### src/rtl/unified_mem_arbiter.sv
// Arbiter sharing one single-ported synchronous memory between instruction fetch
// and the MEM-stage data port, one access outstanding at a time.
module unified_mem_arbiter #(
  parameter int ADDR_W     = 10,
  parameter int DATA_W     = 64,
  parameter int MEM_LAT    = 2,
  parameter int STARVE_MAX = 3
) (
  input  logic              clk,
  input  logic              reset,
  input  logic              if_req,
  input  logic [ADDR_W-1:0] if_addr,
  output logic              if_ready,
  output logic [DATA_W-1:0] if_rdata,
  input  logic              dm_req,
  input  logic              dm_we,
  input  logic [ADDR_W-1:0] dm_addr,
  input  logic [DATA_W-1:0] dm_wdata,
  output logic              dm_ready,
  output logic [DATA_W-1:0] dm_rdata,
  output logic              mem_en,
  output logic              mem_we,
  output logic [ADDR_W-1:0] mem_addr,
  output logic [DATA_W-1:0] mem_wdata,
  input  logic [DATA_W-1:0] mem_rdata,
  output logic              stall_if,
  output logic              stall_dm,
  output logic [1:0]        dbg_state_o
);

  localparam int CNT_W = (MEM_LAT < 1) ? 1 : $clog2(MEM_LAT + 1);
  localparam int STV_W = (STARVE_MAX < 1) ? 1 : $clog2(STARVE_MAX + 1);
  localparam logic [CNT_W-1:0] LAT_C    = CNT_W'(MEM_LAT);
  localparam logic [STV_W-1:0] STARVE_C = STV_W'(STARVE_MAX);

  typedef enum logic [1:0] {
    S_IDLE = 2'd0,
    S_WAIT = 2'd1,
    S_DONE = 2'd2
  } state_t;

  state_t             state_q;
  logic               owner_q;     // 0 = fetch, 1 = data
  logic               wr_q;        // data access in flight is a write
  logic [CNT_W-1:0]   cnt_q;
  logic [STV_W-1:0]   starve_q;
  logic               if_ready_q;
  logic               dm_ready_q;
  logic [DATA_W-1:0]  if_rdata_q;
  logic [DATA_W-1:0]  dm_rdata_q;

  logic               grant_dm;
  logic               issue;

  // Grant is combinational so the memory sees the request in the same cycle.
  assign grant_dm = dm_req & (~if_req | (starve_q < STARVE_C));
  assign issue    = (state_q == S_IDLE) & ~reset & (if_req | dm_req);

  always_comb begin
    mem_en    = 1'b0;
    mem_we    = 1'b0;
    mem_addr  = '0;
    mem_wdata = '0;
    if (issue) begin
      mem_en = 1'b1;
      if (grant_dm) begin
        mem_we    = dm_we;
        mem_addr  = dm_addr;
        mem_wdata = dm_wdata;
      end else begin
        mem_addr  = if_addr;
      end
    end
  end

  always_ff @(posedge clk) begin
    if (reset) begin
      state_q    <= S_IDLE;
      owner_q    <= 1'b0;
      wr_q       <= 1'b0;
      cnt_q      <= '0;
      starve_q   <= '0;
      if_ready_q <= 1'b0;
      dm_ready_q <= 1'b0;
      if_rdata_q <= '0;
      dm_rdata_q <= '0;
    end else begin
      case (state_q)
        S_IDLE: begin
          if (issue) begin
            owner_q <= grant_dm;
            wr_q    <= grant_dm & dm_we;
            cnt_q   <= CNT_W'(1);
            state_q <= S_WAIT;
            // Only data grants that bypass a waiting fetch count toward starvation.
            if (grant_dm && if_req)
              starve_q <= (starve_q == STARVE_C) ? starve_q : starve_q + STV_W'(1);
            else
              starve_q <= '0;
          end
        end
        S_WAIT: begin
          if (cnt_q == LAT_C) begin
            if (owner_q) begin
              if (!wr_q) dm_rdata_q <= mem_rdata;
              dm_ready_q <= 1'b1;
            end else begin
              if_rdata_q <= mem_rdata;
              if_ready_q <= 1'b1;
            end
            state_q <= S_DONE;
          end else begin
            cnt_q <= cnt_q + CNT_W'(1);
          end
        end
        S_DONE: begin
          if_ready_q <= 1'b0;
          dm_ready_q <= 1'b0;
          state_q    <= S_IDLE;
        end
        default: state_q <= S_IDLE;
      endcase
    end
  end

  assign if_ready    = if_ready_q;
  assign dm_ready    = dm_ready_q;
  assign if_rdata    = if_rdata_q;
  assign dm_rdata    = dm_rdata_q;
  assign stall_if    = if_req & ~if_ready_q;
  assign stall_dm    = dm_req & ~dm_ready_q;
  assign dbg_state_o = state_q;

endmodule

### config.mk
export PLATFORM = ihp-sg13g2
export DESIGN_NAME = unified_mem_arbiter
export DESIGN_NICKNAME = d
export VERILOG_FILES = /design/src/rtl/unified_mem_arbiter.sv
export SDC_FILE = /design/constraint.sdc
export NUM_CORES = 1
export LEC_CHECK = 0
export BUFFER_PORTS_ARGS = -buffer_cell sg13g2_buf_2
export CAP_MARGIN = 10
export CORE_MARGIN = 20
export CORE_UTILIZATION = 50
export CTS_BUF_LIST = sg13g2_buf_4 sg13g2_buf_8
export CTS_CLUSTER_DIAMETER = 60
export DETAILED_ROUTE_END_ITERATION = 8
export GPL_ROUTABILITY_DRIVEN = 1
export PLACE_DENSITY = 0.89
export SETUP_SLACK_MARGIN = 0.05
export SYNTH_ARGS = -nofsm -noshare
export SYNTH_HDL_FRONTEND = slang
export SYNTH_SLANG_ARGS = --single-unit
### constraint.sdc
create_clock -name clk -period 1.1 [get_ports clk]
set_input_delay 0.11 -clock clk [delete_from_list [all_inputs] [get_ports clk]]
set_output_delay 0.11 -clock clk [all_outputs]
set_load 0.1 [all_outputs]
==> flow_summary.toml, run 1 <==
[synth]
synth.area.top_cells = "dfrbpq_1, mux2_1, nor2b_1"
synth.avg_cell_area_um2 = 19.3
netlist.area_leader.share = 0.527
synth_top_area_cell = "dfrbpq_1"
syn_area_um2 = 12800
yosys_warnings = 1
synth-main-ff-cell = "dfrbpq_1"
ys_ff_latch = 138
yosysSeqAreaShare = 0.527
synth.distinct_cells = 26
synthMostInstantiatedCell = "nor2b_1"
synth_cells = 663
ys_top_cells_by_count = "nor2b_1, dfrbpq_1, mux2_1"

[drt]
ant_nets = 0
drt-metal2-wl_mm = 30.7
drt_pass1_iterations = 5
via_count = 8343
postRouteWirelength_mm = 58.9
drtIter0Drc = 900
route.metal3.wl_mm = 21.5
post_drt_via_cell_ratio = 6.43
drc_errors = 0
topRoutingLayerUsed = "Metal5"
wl_metal4_mm = 6.71
wl_per_cell_um = 45.4

[floorplan]
dieWidth_um = 200
die_h_um = 200
floorplan.initialDensity = 0.517
core-area_um2 = 24800
taps = 0
die_area_um2 = 40000
fp-row-count = 41
ios = 363

[pwr]
p_int_mw = 11.1
seq_power_share = 0.489
p_switching_mw = 3.05
ir_drop_mv = 14.9
combPwrFrac = 0.147
cellPowerDensity_nw_per_um2 = 604
swShare = 0.216
p_clk_frac = 0.364
power_leakage_nw = 460
p_total_mw = 14.1

[timing]
maxSlewViolCount = 0
post-route-period-util = 1.41
min_period_ns = 1.55
tightest_slew_ns = 0.248
layout_setup_ws_ns = -0.451
rsz0062_at_grt = "true"
setup_tns_ns = -43.24
fmaxAchievable_mhz = 645
hold_viol_final = 0
fin_skew_ns = 0.0120
fanout_violations = 1
setup-violations-final = 204
maxSlewHeadroom = 0.901

[clocking]
clockRootBuffer = "buf_8"
clock_sinks = 138
cts_max_path_buffers = 3
clk_pin_slew_ns = 0.03
htreeDepth = 5
holdBufCountCts = 0
numCtsBuffers = 49
cts_tree = "done"
insertion_delay_ns = 0.31

[finish]
post-route-util = 0.946
drive_above_1_share = 0.442
fill_cells = 411
final_net_count = 1441
areaGrowthSynthToFinish_pct = 82.7
n_antenna_cell = 0

[setup_path]
r2r_slack_ns = -0.22
end_kind = "output pin"
crit_arrival_ns = 1.44
reg2reg_depth = 9
slowest_stage = "dfrbpq_1"
cpMostUsedCell = "nand3_1"
required_ns = 0.99
cpPeakStageDelay_ns = 0.19
critPathKind = "reg -> out"
path_max_fanout = 8
crit_path_cell_trace = "buf_1 > nand3_1 > buf_4 > buf_8 > nand3_1 > a21oi_2 > buf_16"
cp-start-kind = "flip-flop"

[global_route]
grt_pass1_wl_mm = 73.0
gr-total-overflow = 0
grt_pass1_vias = 7672
antenna_found_initial = 0
grt_start_max_net_pins = 17
grt_usage = 0.172

[job]
cap_violations = 0

[placement]
io_buffers = 362
dp_hpwl_mm = 36.2
place_congestion = 0.635

[hold_path]
min_path_cells = 3
min_path_type = "in -> reg"

[status]
failed_checks = "max-fanout violations, negative setup slack"
status = "complete, but fails checks"
==> timing repair <==
action,CTS,global route
pin swaps,15,18
resized for setup,108,31
setup buffers,19,5
cloned,0,0
setup endpoints to repair,198,209
==> path summary, 6_finish.rpt <==
kind	from	to
worst max-delay path	starve_q[1]	mem_addr[1]
worst min register to register	if_ready	if_ready
worst min-delay path	dm_we	wr_q
worst max register to register	dbg_state_o[1]	dm_rdata[23]
==> critical path: cells and delay by family, from the launching register on <==
family | cells | cell delay [ns]
buf+inv | 4 | 0.49
simple gates | 2 | 0.29
flops | 1 | 0.19
compound gates | 1 | 0.18
==> kinds of logic (layout without fill, tap and decap cells) <==
| group | count (synthesis) | count (layout) | share of synthesized area |
|---|---|---|---|
| AND/OR/NAND/NOR | 303 | 303 | 0.216 |
| flip-flops | 138 | 138 | 0.527 |
| multiplexers | 129 | 129 | 0.183 |
| buffers and inverters | 58 | 555 | 0.0490 |
| AO/OA/AOI/OAI | 34 | 34 | 0.0245 |
| other | 1 | 138 | 0.000566 |
==> metal layers <==
layer,vias to the layer above,track usage
Metal5,-,0
Metal4,8,0.0221
Metal3,710,0.226
Metal2,4204,0.469
Metal1,3421,-
==> state kept, by name (all words and copies together), names as in the netlist <==
| register | cells |
|---|---|
| cnt_q | 2 |
| wr_q | 1 |
| if_ready | 1 |
| dbg_state_o | 2 |
| dm_rdata | 64 |
| dm_ready | 1 |
| owner_q | 1 |
| starve_q | 2 |
| if_rdata | 64 |
==> per-stage QoR <==
stage          hold slack, ns  instance area [um^2]  worst slack (ns)  cells
2_1_floorplan           0.226                 14400            -0.248    800
6_report               0.0448                 23400            -0.451   1297
5_1_grt                0.0332                 23400            -0.495   1297
3_5_place_dp            0.330                 20500            -0.119   1214
4_1_cts                0.0249                 23100            -0.317   1293
3_3_place_gp            0.321                 20500           -0.0494   1214
==> power by group through the flow <==
stage               Clock (mW)  Combinational [mW]  Sequential (mW)
floorplan                    0               0.825             7.13
global placement             0                1.72             6.96
detailed placement           0                1.77             6.96
CTS                       4.98                1.92             6.91
global route              5.39                2.13             6.91
finish                    5.15                2.08             6.91
==> cells in the final DEF (no fill, tap or decap), types with 12 or more instances in the layout <==
cell type / synthesis / layout
mux2_1: 129 / 129
o21ai_1: 16 / 16
and2_2: 0 / 65
inv_1: 3 / 13
tiehi: 1 / 138
nor2b_1: 197 / 196
buf_16: 0 / 111
buf_1: 33 / 55
buf_2: 7 / 297
dfrbpq_1: 138 / 135
buf_8: 10 / 76
nand3_1: 12 / 12
==> cell type report <==
type / instances / area, um^2 / area share
Sequential cell: 138 / 6770 / 0.289
Inverter: 3 / 18.1 / 0.000775
Multi-Input combinational cell: 466 / 5630 / 0.240
Timing Repair Buffer: 492 / 8790 / 0.375
Clock buffer: 49 / 1160 / 0.0493
Tie cell: 138 / 1000 / 0.0428
Clock inverter: 11 / 59.9 / 0.00256
Power figures use the tool's default switching activity.
==> run 2: changes to the inputs <==
- ABC_AREA: unset -> 1
==> run 2 against run 1 <==
  * The run now fails in clock tree synthesis
  * Synthesized area is 0.40% higher
  * Synthesized cell count rose by 31%
==> flow_summary.toml, run 2 <==
[placement]
dp_hpwl_mm = 40.7
place_congestion = 0.586
place_area_um2 = 21100
io_buffers = 362

[synth]
ys_ff_latch = 138
yosys_warnings = 1
synth_top_area_cell = "dfrbpq_1"
synth.distinct_cells = 21
synthMostInstantiatedCell = "nor2_1"
synth.area.top_cells = "dfrbpq_1, nor2b_1, nor2_1"
ys_top_cells_by_count = "nor2_1, dfrbpq_1, nor2b_1"
yosysSeqAreaShare = 0.525
netlist.area_leader.share = 0.525
synth.avg_cell_area_um2 = 14.8
synth_cells = 868
synth-main-ff-cell = "dfrbpq_1"
syn_area_um2 = 12900

[clocking]
clockRootBuffer = "buf_8"
holdBufCountCts = 38
clock_sinks = 138
htreeDepth = 5
numCtsBuffers = 49
cts-resized-gates = 219
cts_max_path_buffers = 3
post-cts-setup-buffers = 40

[floorplan]
fp-row-count = 41
floorplan.initialDensity = 0.520
die_h_um = 200
ios = 363
dieWidth_um = 200

[status]
status = "stopped before the end"
failing_step = "clock tree synthesis"
error = "[ERROR DPL-0038] Utilization greater than 100%, impossible to legalize"
-- run 2: changes by cell type after synthesis, moves of 14 or more --
| cell | change |
|---|---|
| and2_1 | -67 |
| buf_2 | +14 |
| inv_1 | +76 |
| mux2_1 | -129 |
| nand2_1 | +67 |
| nand2b_1 | +63 |
| nand4_1 | +64 |
| nor2_1 | +136 |
| nor2b_1 | -66 |
| o21ai_1 | +62 |
-- run 2: cell families after synthesis --
kind of cell / count (synthesis) / synth area share
compound gates: 93 / 0.0656
buf+inv: 150 / 0.0852
flops: 138 / 0.525
other cells: 1 / 0.000564
simple gates: 486 / 0.323
-- run 2: stage by stage --
stage                     hold WS, ns  cells  utilization  setup slack, ns
after detailed placement        0.286   1432        0.852           -0.317
after global placement          0.280   1430        0.851         -0.00937
after floorplan                 0.230   1005            -           -0.162
==> run 3: changes to the inputs <==
- CORE_UTILIZATION: 50 -> 40
- CTS_BUF_LIST: sg13g2_buf_4 sg13g2_buf_8 -> unset
- CTS_CLUSTER_DIAMETER: 60 -> unset
- PLACE_DENSITY: 0.89 -> unset
- PLACE_DENSITY_LB_ADDON: unset -> 0.15
- SETUP_SLACK_MARGIN: 0.05 -> unset
==> run 3 against run 2 <==
  * The flow now finishes, with violations (max-fanout violations, negative setup slack)
  * Synthesized cell count did not move
  * Synthesized area did not move
==> flow_summary.toml, run 3 <==
[setup_path]
cp-start-kind = "flip-flop"
r2r_slack_ns = -0.35
end_kind = "output pin"
critPathKind = "reg -> out"
r2r-start = "dbg_state_o[1]"
crit_arrival_ns = 1.40
reg2reg_depth = 16
path_max_fanout = 5
required_ns = 0.99
r2r-end = "owner_q"

[finish]
final_area_um2 = 26500
n_antenna_cell = 0
drive_above_1_share = 0.431
multi_input_area_um2 = 5610
ff_latch_area_um2 = 6760
mostFrequentLayoutCells = "buf_2, tiehi, dfrbpq_1"
final_common_cell = "buf_2"
areaGrowthSynthToFinish_pct = 106
fill_cells = 948
final_net_count = 1783

[hold_path]
whs_endpoint = "if_ready"
min_path_cells = 3
min_path_type = "in -> reg"
worstHoldStart = "reset"

[timing]
setup_tns_ns = -33.18
whs_ns = 0.0751
rsz0062_at_grt = "true"
hold_viol_final = 0
fin_skew_ns = 0.00973
layout_setup_ws_ns = -0.408
min_period_ns = 1.51
fmaxAchievable_mhz = 663
setup-violations-final = 195
maxSlewViolCount = 0
tightest_slew_ns = 0.273
maxSlewHeadroom = 0.891
fanout_violations = 1
post-route-period-util = 1.37

[global_route]
grt_start_max_net_pins = 17
grt_pass1_vias = 8479
gr-total-overflow = 0
antenna_found_initial = 0
grt_usage = 0.127
grt_pass1_wl_mm = 67.6

[drt]
via_count = 8817
ant_nets = 0
postRouteWirelength_mm = 52.7
wl_metal4_mm = 3.86
drtIter0Drc = 538
drt-metal2-wl_mm = 25.7
post_drt_via_cell_ratio = 5.38
drc_errors = 0
wl_per_cell_um = 32.2
route.metal3.wl_mm = 23.1
drt_pass1_iterations = 4

[synth]
yosys_warnings = 1
synth_cells = 868
synth.distinct_cells = 21
yosysSeqAreaShare = 0.525
synthMostInstantiatedCell = "nor2_1"
synth.avg_cell_area_um2 = 14.8
synth-main-ff-cell = "dfrbpq_1"
synth_top_area_cell = "dfrbpq_1"
netlist.area_leader.share = 0.525
ys_ff_latch = 138
synth.area.top_cells = "dfrbpq_1, nor2b_1, nor2_1"
syn_area_um2 = 12900
ys_top_cells_by_count = "nor2_1, dfrbpq_1, nor2b_1"

[clocking]
htreeDepth = 5
clockRootBuffer = "buf_8"
cts_tree = "done"
clk_pin_slew_ns = 0.02
numCtsBuffers = 49
insertion_delay_ns = 0.37
clock_sinks = 138
cts_max_path_buffers = 3

[floorplan]
ios = 363
die_area_um2 = 48100
core-area_um2 = 31100
fp-row-count = 46
floorplan.initialDensity = 0.413
taps = 0
die_h_um = 219
dieWidth_um = 219

[status]
failed_checks = "max-fanout violations, negative setup slack"
status = "complete, but fails checks"

[placement]
place_congestion = 0.703
place_area_um2 = 21500
dp_hpwl_mm = 35.5
io_buffers = 362
pre_cts_ws_ns = -0.0465

[pwr]
power_leakage_nw = 680
cellPowerDensity_nw_per_um2 = 612
ir_drop_mv = 13.0

[job]
cap_violations = 0
run 3: area by class of cell:
class                           instances  area share
Tie cell                              138      0.0378
Clock inverter                         10     0.00206
Inverter                               82      0.0178
Multi-Input combinational cell        579       0.212
Sequential cell                       138       0.256
Clock buffer                           50      0.0571
Timing Repair Buffer                  642       0.418
run 3: what timing repair did:
item / 4_1_cts / 5_1_grt
cloned: 0 / 0
endpoints found under the hold margin: 65 / 0
pin swaps: 8 / 21
setup buffers: 43 / 38
gates resized for setup: 65 / 161
hold buffers: 64 / 0
setup endpoints to repair: 145 / 202
run 3: worst max path at each step:
stage	from	endpoint	slack [ns]	cells past startpoint
6_report	dbg_state_o[1]	mem_wdata[18]	-0.41	10
5_1_grt	dbg_state_o[1]	mem_wdata[18]	-0.50	10
4_1_cts	starve_q[1]	mem_wdata[42]	-0.34	8
3_5_place_dp	cnt_q[0]	dm_rdata[43]	-0.05	8
3_3_place_gp	cnt_q[0]	dm_rdata[53]	-0.02	8
2_1_floorplan	dbg_state_o[0]	mem_wdata[0]	-0.16	7
run 3: per-stage QoR:
step,utilization,cells,power (mW)
final,0.850,1639,16.2
after global routing,0.850,1639,16.6
after detailed placement,0.691,1444,9.40
after floorplan,-,1005,8.32
after CTS,0.805,1610,15.9
after global placement,0.691,1444,9.38
run 3: logic make-up after synthesis:
family,Yosys count,synth area share
AND/OR/NAND/NOR,486,0.323
buffers and inverters,150,0.0852
AO/OA/AOI/OAI,93,0.0656
flip-flops,138,0.525
other,1,0.000564
run 3: report_power, final:
part | switching [mW] | internal (mW) | total, mW
Combinational | 1.56 | 1.33 | 2.89
Clock | 1.98 | 4.35 | 6.32
Sequential | 0.0444 | 6.95 | 6.99
run 3: critical path, cell delays in order (launching register included):
cell and delay, ns:
dfrbpq_2 0.19, nor2_2 0.09, nand2_2 0.09, inv_4 0.04, nand2b_2 0.06, buf_8 0.09, buf_16 0.08, buf_1 0.09
buf_8 0.09, nor2b_2 0.10, buf_16 0.12
run 3: per-layer routing:
layer	up-vias	part of all wire	track usage
Metal1	4255	-	-
Metal2	4079	0.49	0.302
Metal3	475	0.44	0.210
Metal4	8	0.073	0.00523
Metal5	-	0.00046	0
==> run 4: changes to the inputs <==
- BUFFER_PORTS_ARGS: -buffer_cell sg13g2_buf_2 -> -buffer_cell sg13g2_buf_1
==> run 4 against run 3 <==
  * The flow still finishes with violations (max-fanout violations, negative setup slack)
  * Critical endpoint is now mem_wdata[28]
  * Largest cell class unchanged
  * Clock power decreased by 2%
  * Total power fell by 3.5%
  * Critical path depth shrank 2
  * Largest power group unchanged
  * Global-route usage down 1.5 points
  * Highest routed layer unchanged
  * Combinational power fell by 16%
==> flow_summary.toml, run 4 (synthesis gave the netlist of run 3 again) <==
[status]
status = "complete, but fails checks"
failed_checks = "max-fanout violations, negative setup slack"

[timing]
fmaxAchievable_mhz = 723
layout_setup_ws_ns = -0.282
fin_skew_ns = 0.00612
rsz0062_at_grt = "true"
tightest_slew_ns = 0.458
hold_viol_final = 0
fanout_violations = 1
maxSlewHeadroom = 0.817
setup-violations-final = 151
setup_tns_ns = -20.44
maxSlewViolCount = 0
post-route-period-util = 1.26
min_period_ns = 1.38
whs_ns = 0.0339

[drt]
wl_per_cell_um = 27.3
drtIter0Drc = 320
drc_errors = 0
ant_nets = 0
via_count = 7944
postRouteWirelength_mm = 43.5
post_drt_via_cell_ratio = 4.98
drt_pass1_iterations = 5

[global_route]
grt_pass1_wl_mm = 60.4
antenna_found_initial = 0
grt_start_max_net_pins = 17
grt_pass1_vias = 7915
grt_usage = 0.112
gr-total-overflow = 0

[placement]
pre_cts_ws_ns = -0.0636
dp_hpwl_mm = 33.0
io_buffers = 362
place_area_um2 = 18900
place_congestion = 0.695

[finish]
fill_cells = 1265
final_net_count = 1739
mostFrequentLayoutCells = "buf_1, buf_8, tiehi"
final_area_um2 = 23900
areaGrowthSynthToFinish_pct = 85.6
final_common_cell = "buf_1"
drive_above_1_share = 0.288
n_antenna_cell = 0

[pwr]
ir_drop_mv = 11.2
cellPowerDensity_nw_per_um2 = 655
power_leakage_nw = 723

[setup_path]
r2r_slack_ns = -0.07
cpPeakStageDelay_ns = 0.17
required_ns = 0.99
slowest_stage = "dfrbpq_1"
worst-path-buf-inv = 4
r2r-end = "dm_rdata[16]"
critPathKind = "reg -> out"
cp-start-kind = "flip-flop"
path_max_fanout = 5
crit_family = "buffers and inverters"
r2r-start = "dbg_state_o[0]"
crit_path_cell_trace = "nand3_1 > nand2_2 > nand2b_2 > buf_8 > buf_16 > buf_8 > nor2b_2 > buf_8"
crit_arrival_ns = 1.27
reg2reg_depth = 10
cpMostUsedCell = "buf_8"
end_kind = "output pin"

[floorplan]
fp-row-count = 46
die_h_um = 219
ios = 363
core-area_um2 = 31100
die_area_um2 = 48100
floorplan.initialDensity = 0.413
dieWidth_um = 219
taps = 0

[clocking]
insertion_delay_ns = 0.37
cts_max_path_buffers = 3
cts_tree = "done"
clk_pin_slew_ns = 0.03
htreeDepth = 5
clockRootBuffer = "buf_8"
clock_sinks = 138
numCtsBuffers = 49

[job]
cap_violations = 0

[hold_path]
worstHoldStart = "if_req"
whs_endpoint = "starve_q[1]"
min_path_cells = 5
min_path_type = "in -> reg"
[run 4: timing repair]
item / in CTS / in global routing
hold endpoints to repair: 64 / 0
resized for setup: 29 / 230
hold buffers: 64 / 0
endpoints found under the setup margin: 79 / 211
pin swaps: 6 / 44
setup buffers: 11 / 33
[run 4: how the worst max path moves through the flow]
stage | startpoint | end | slack (ns) | cells after the start
after detailed placement | if_req | mem_wdata[22] | -0.06 | 10
after floorplan | dbg_state_o[0] | mem_wdata[0] | -0.16 | 7
after global placement | if_req | mem_wdata[22] | -0.04 | 10
after global routing | starve_q[0] | mem_wdata[24] | -0.38 | 8
final | starve_q[1] | mem_wdata[28] | -0.28 | 8
after CTS | starve_q[1] | mem_wdata[33] | -0.32 | 7
[run 4: metal layers]
layer | global-route usage | vias up | share of wire | routed length (um)
Metal1 | - | 4176 | - | -
Metal4 | 0.00129 | 4 | 0.031 | 1330
Metal3 | 0.189 | 180 | 0.47 | 20300
Metal5 | 0.000505 | - | 0.0020 | 85
Metal2 | 0.267 | 3584 | 0.50 | 21800
[run 4: where the power goes]
part / switching [mW] / internal (mW)
Combinational: 1.43 / 1.01
Sequential: 0.0408 / 6.95
Clock: 1.87 / 4.34
Total: 3.34 / 12.3
[run 4: cell type report]
type	count	area, um^2	area share
timing repair buffer	598	8460	0.354
sequential	138	6760	0.283
multi-input combinational	579	5630	0.236
tie	138	1000	0.0419
inverter	82	464	0.0194
clock inverter	10	54.4	0.00228
clock buffer	50	1510	0.0633
[run 4: worst reg2reg max path: stages, from the launching register on]
cell and delay, ns:
dfrbpq_2 0.19, buf_2 0.08, buf_8 0.07, nand2_2 0.07, nor2_2 0.10, nand3_1 0.10, buf_4 0.12, buf_16 0.10
buf_16 0.08, nand2b_1 0.04, nor2b_2 0.10
[run 4: stage by stage]
step / instances / util / total power [mW]
2_1_floorplan: 1005 / - / 8.32
3_3_place_gp: 1430 / 0.607 / 8.98
3_5_place_dp: 1431 / 0.608 / 9.00
4_1_cts: 1565 / 0.699 / 15.4
5_1_grt: 1595 / 0.767 / 16.1
6_report: 1595 / 0.767 / 15.6
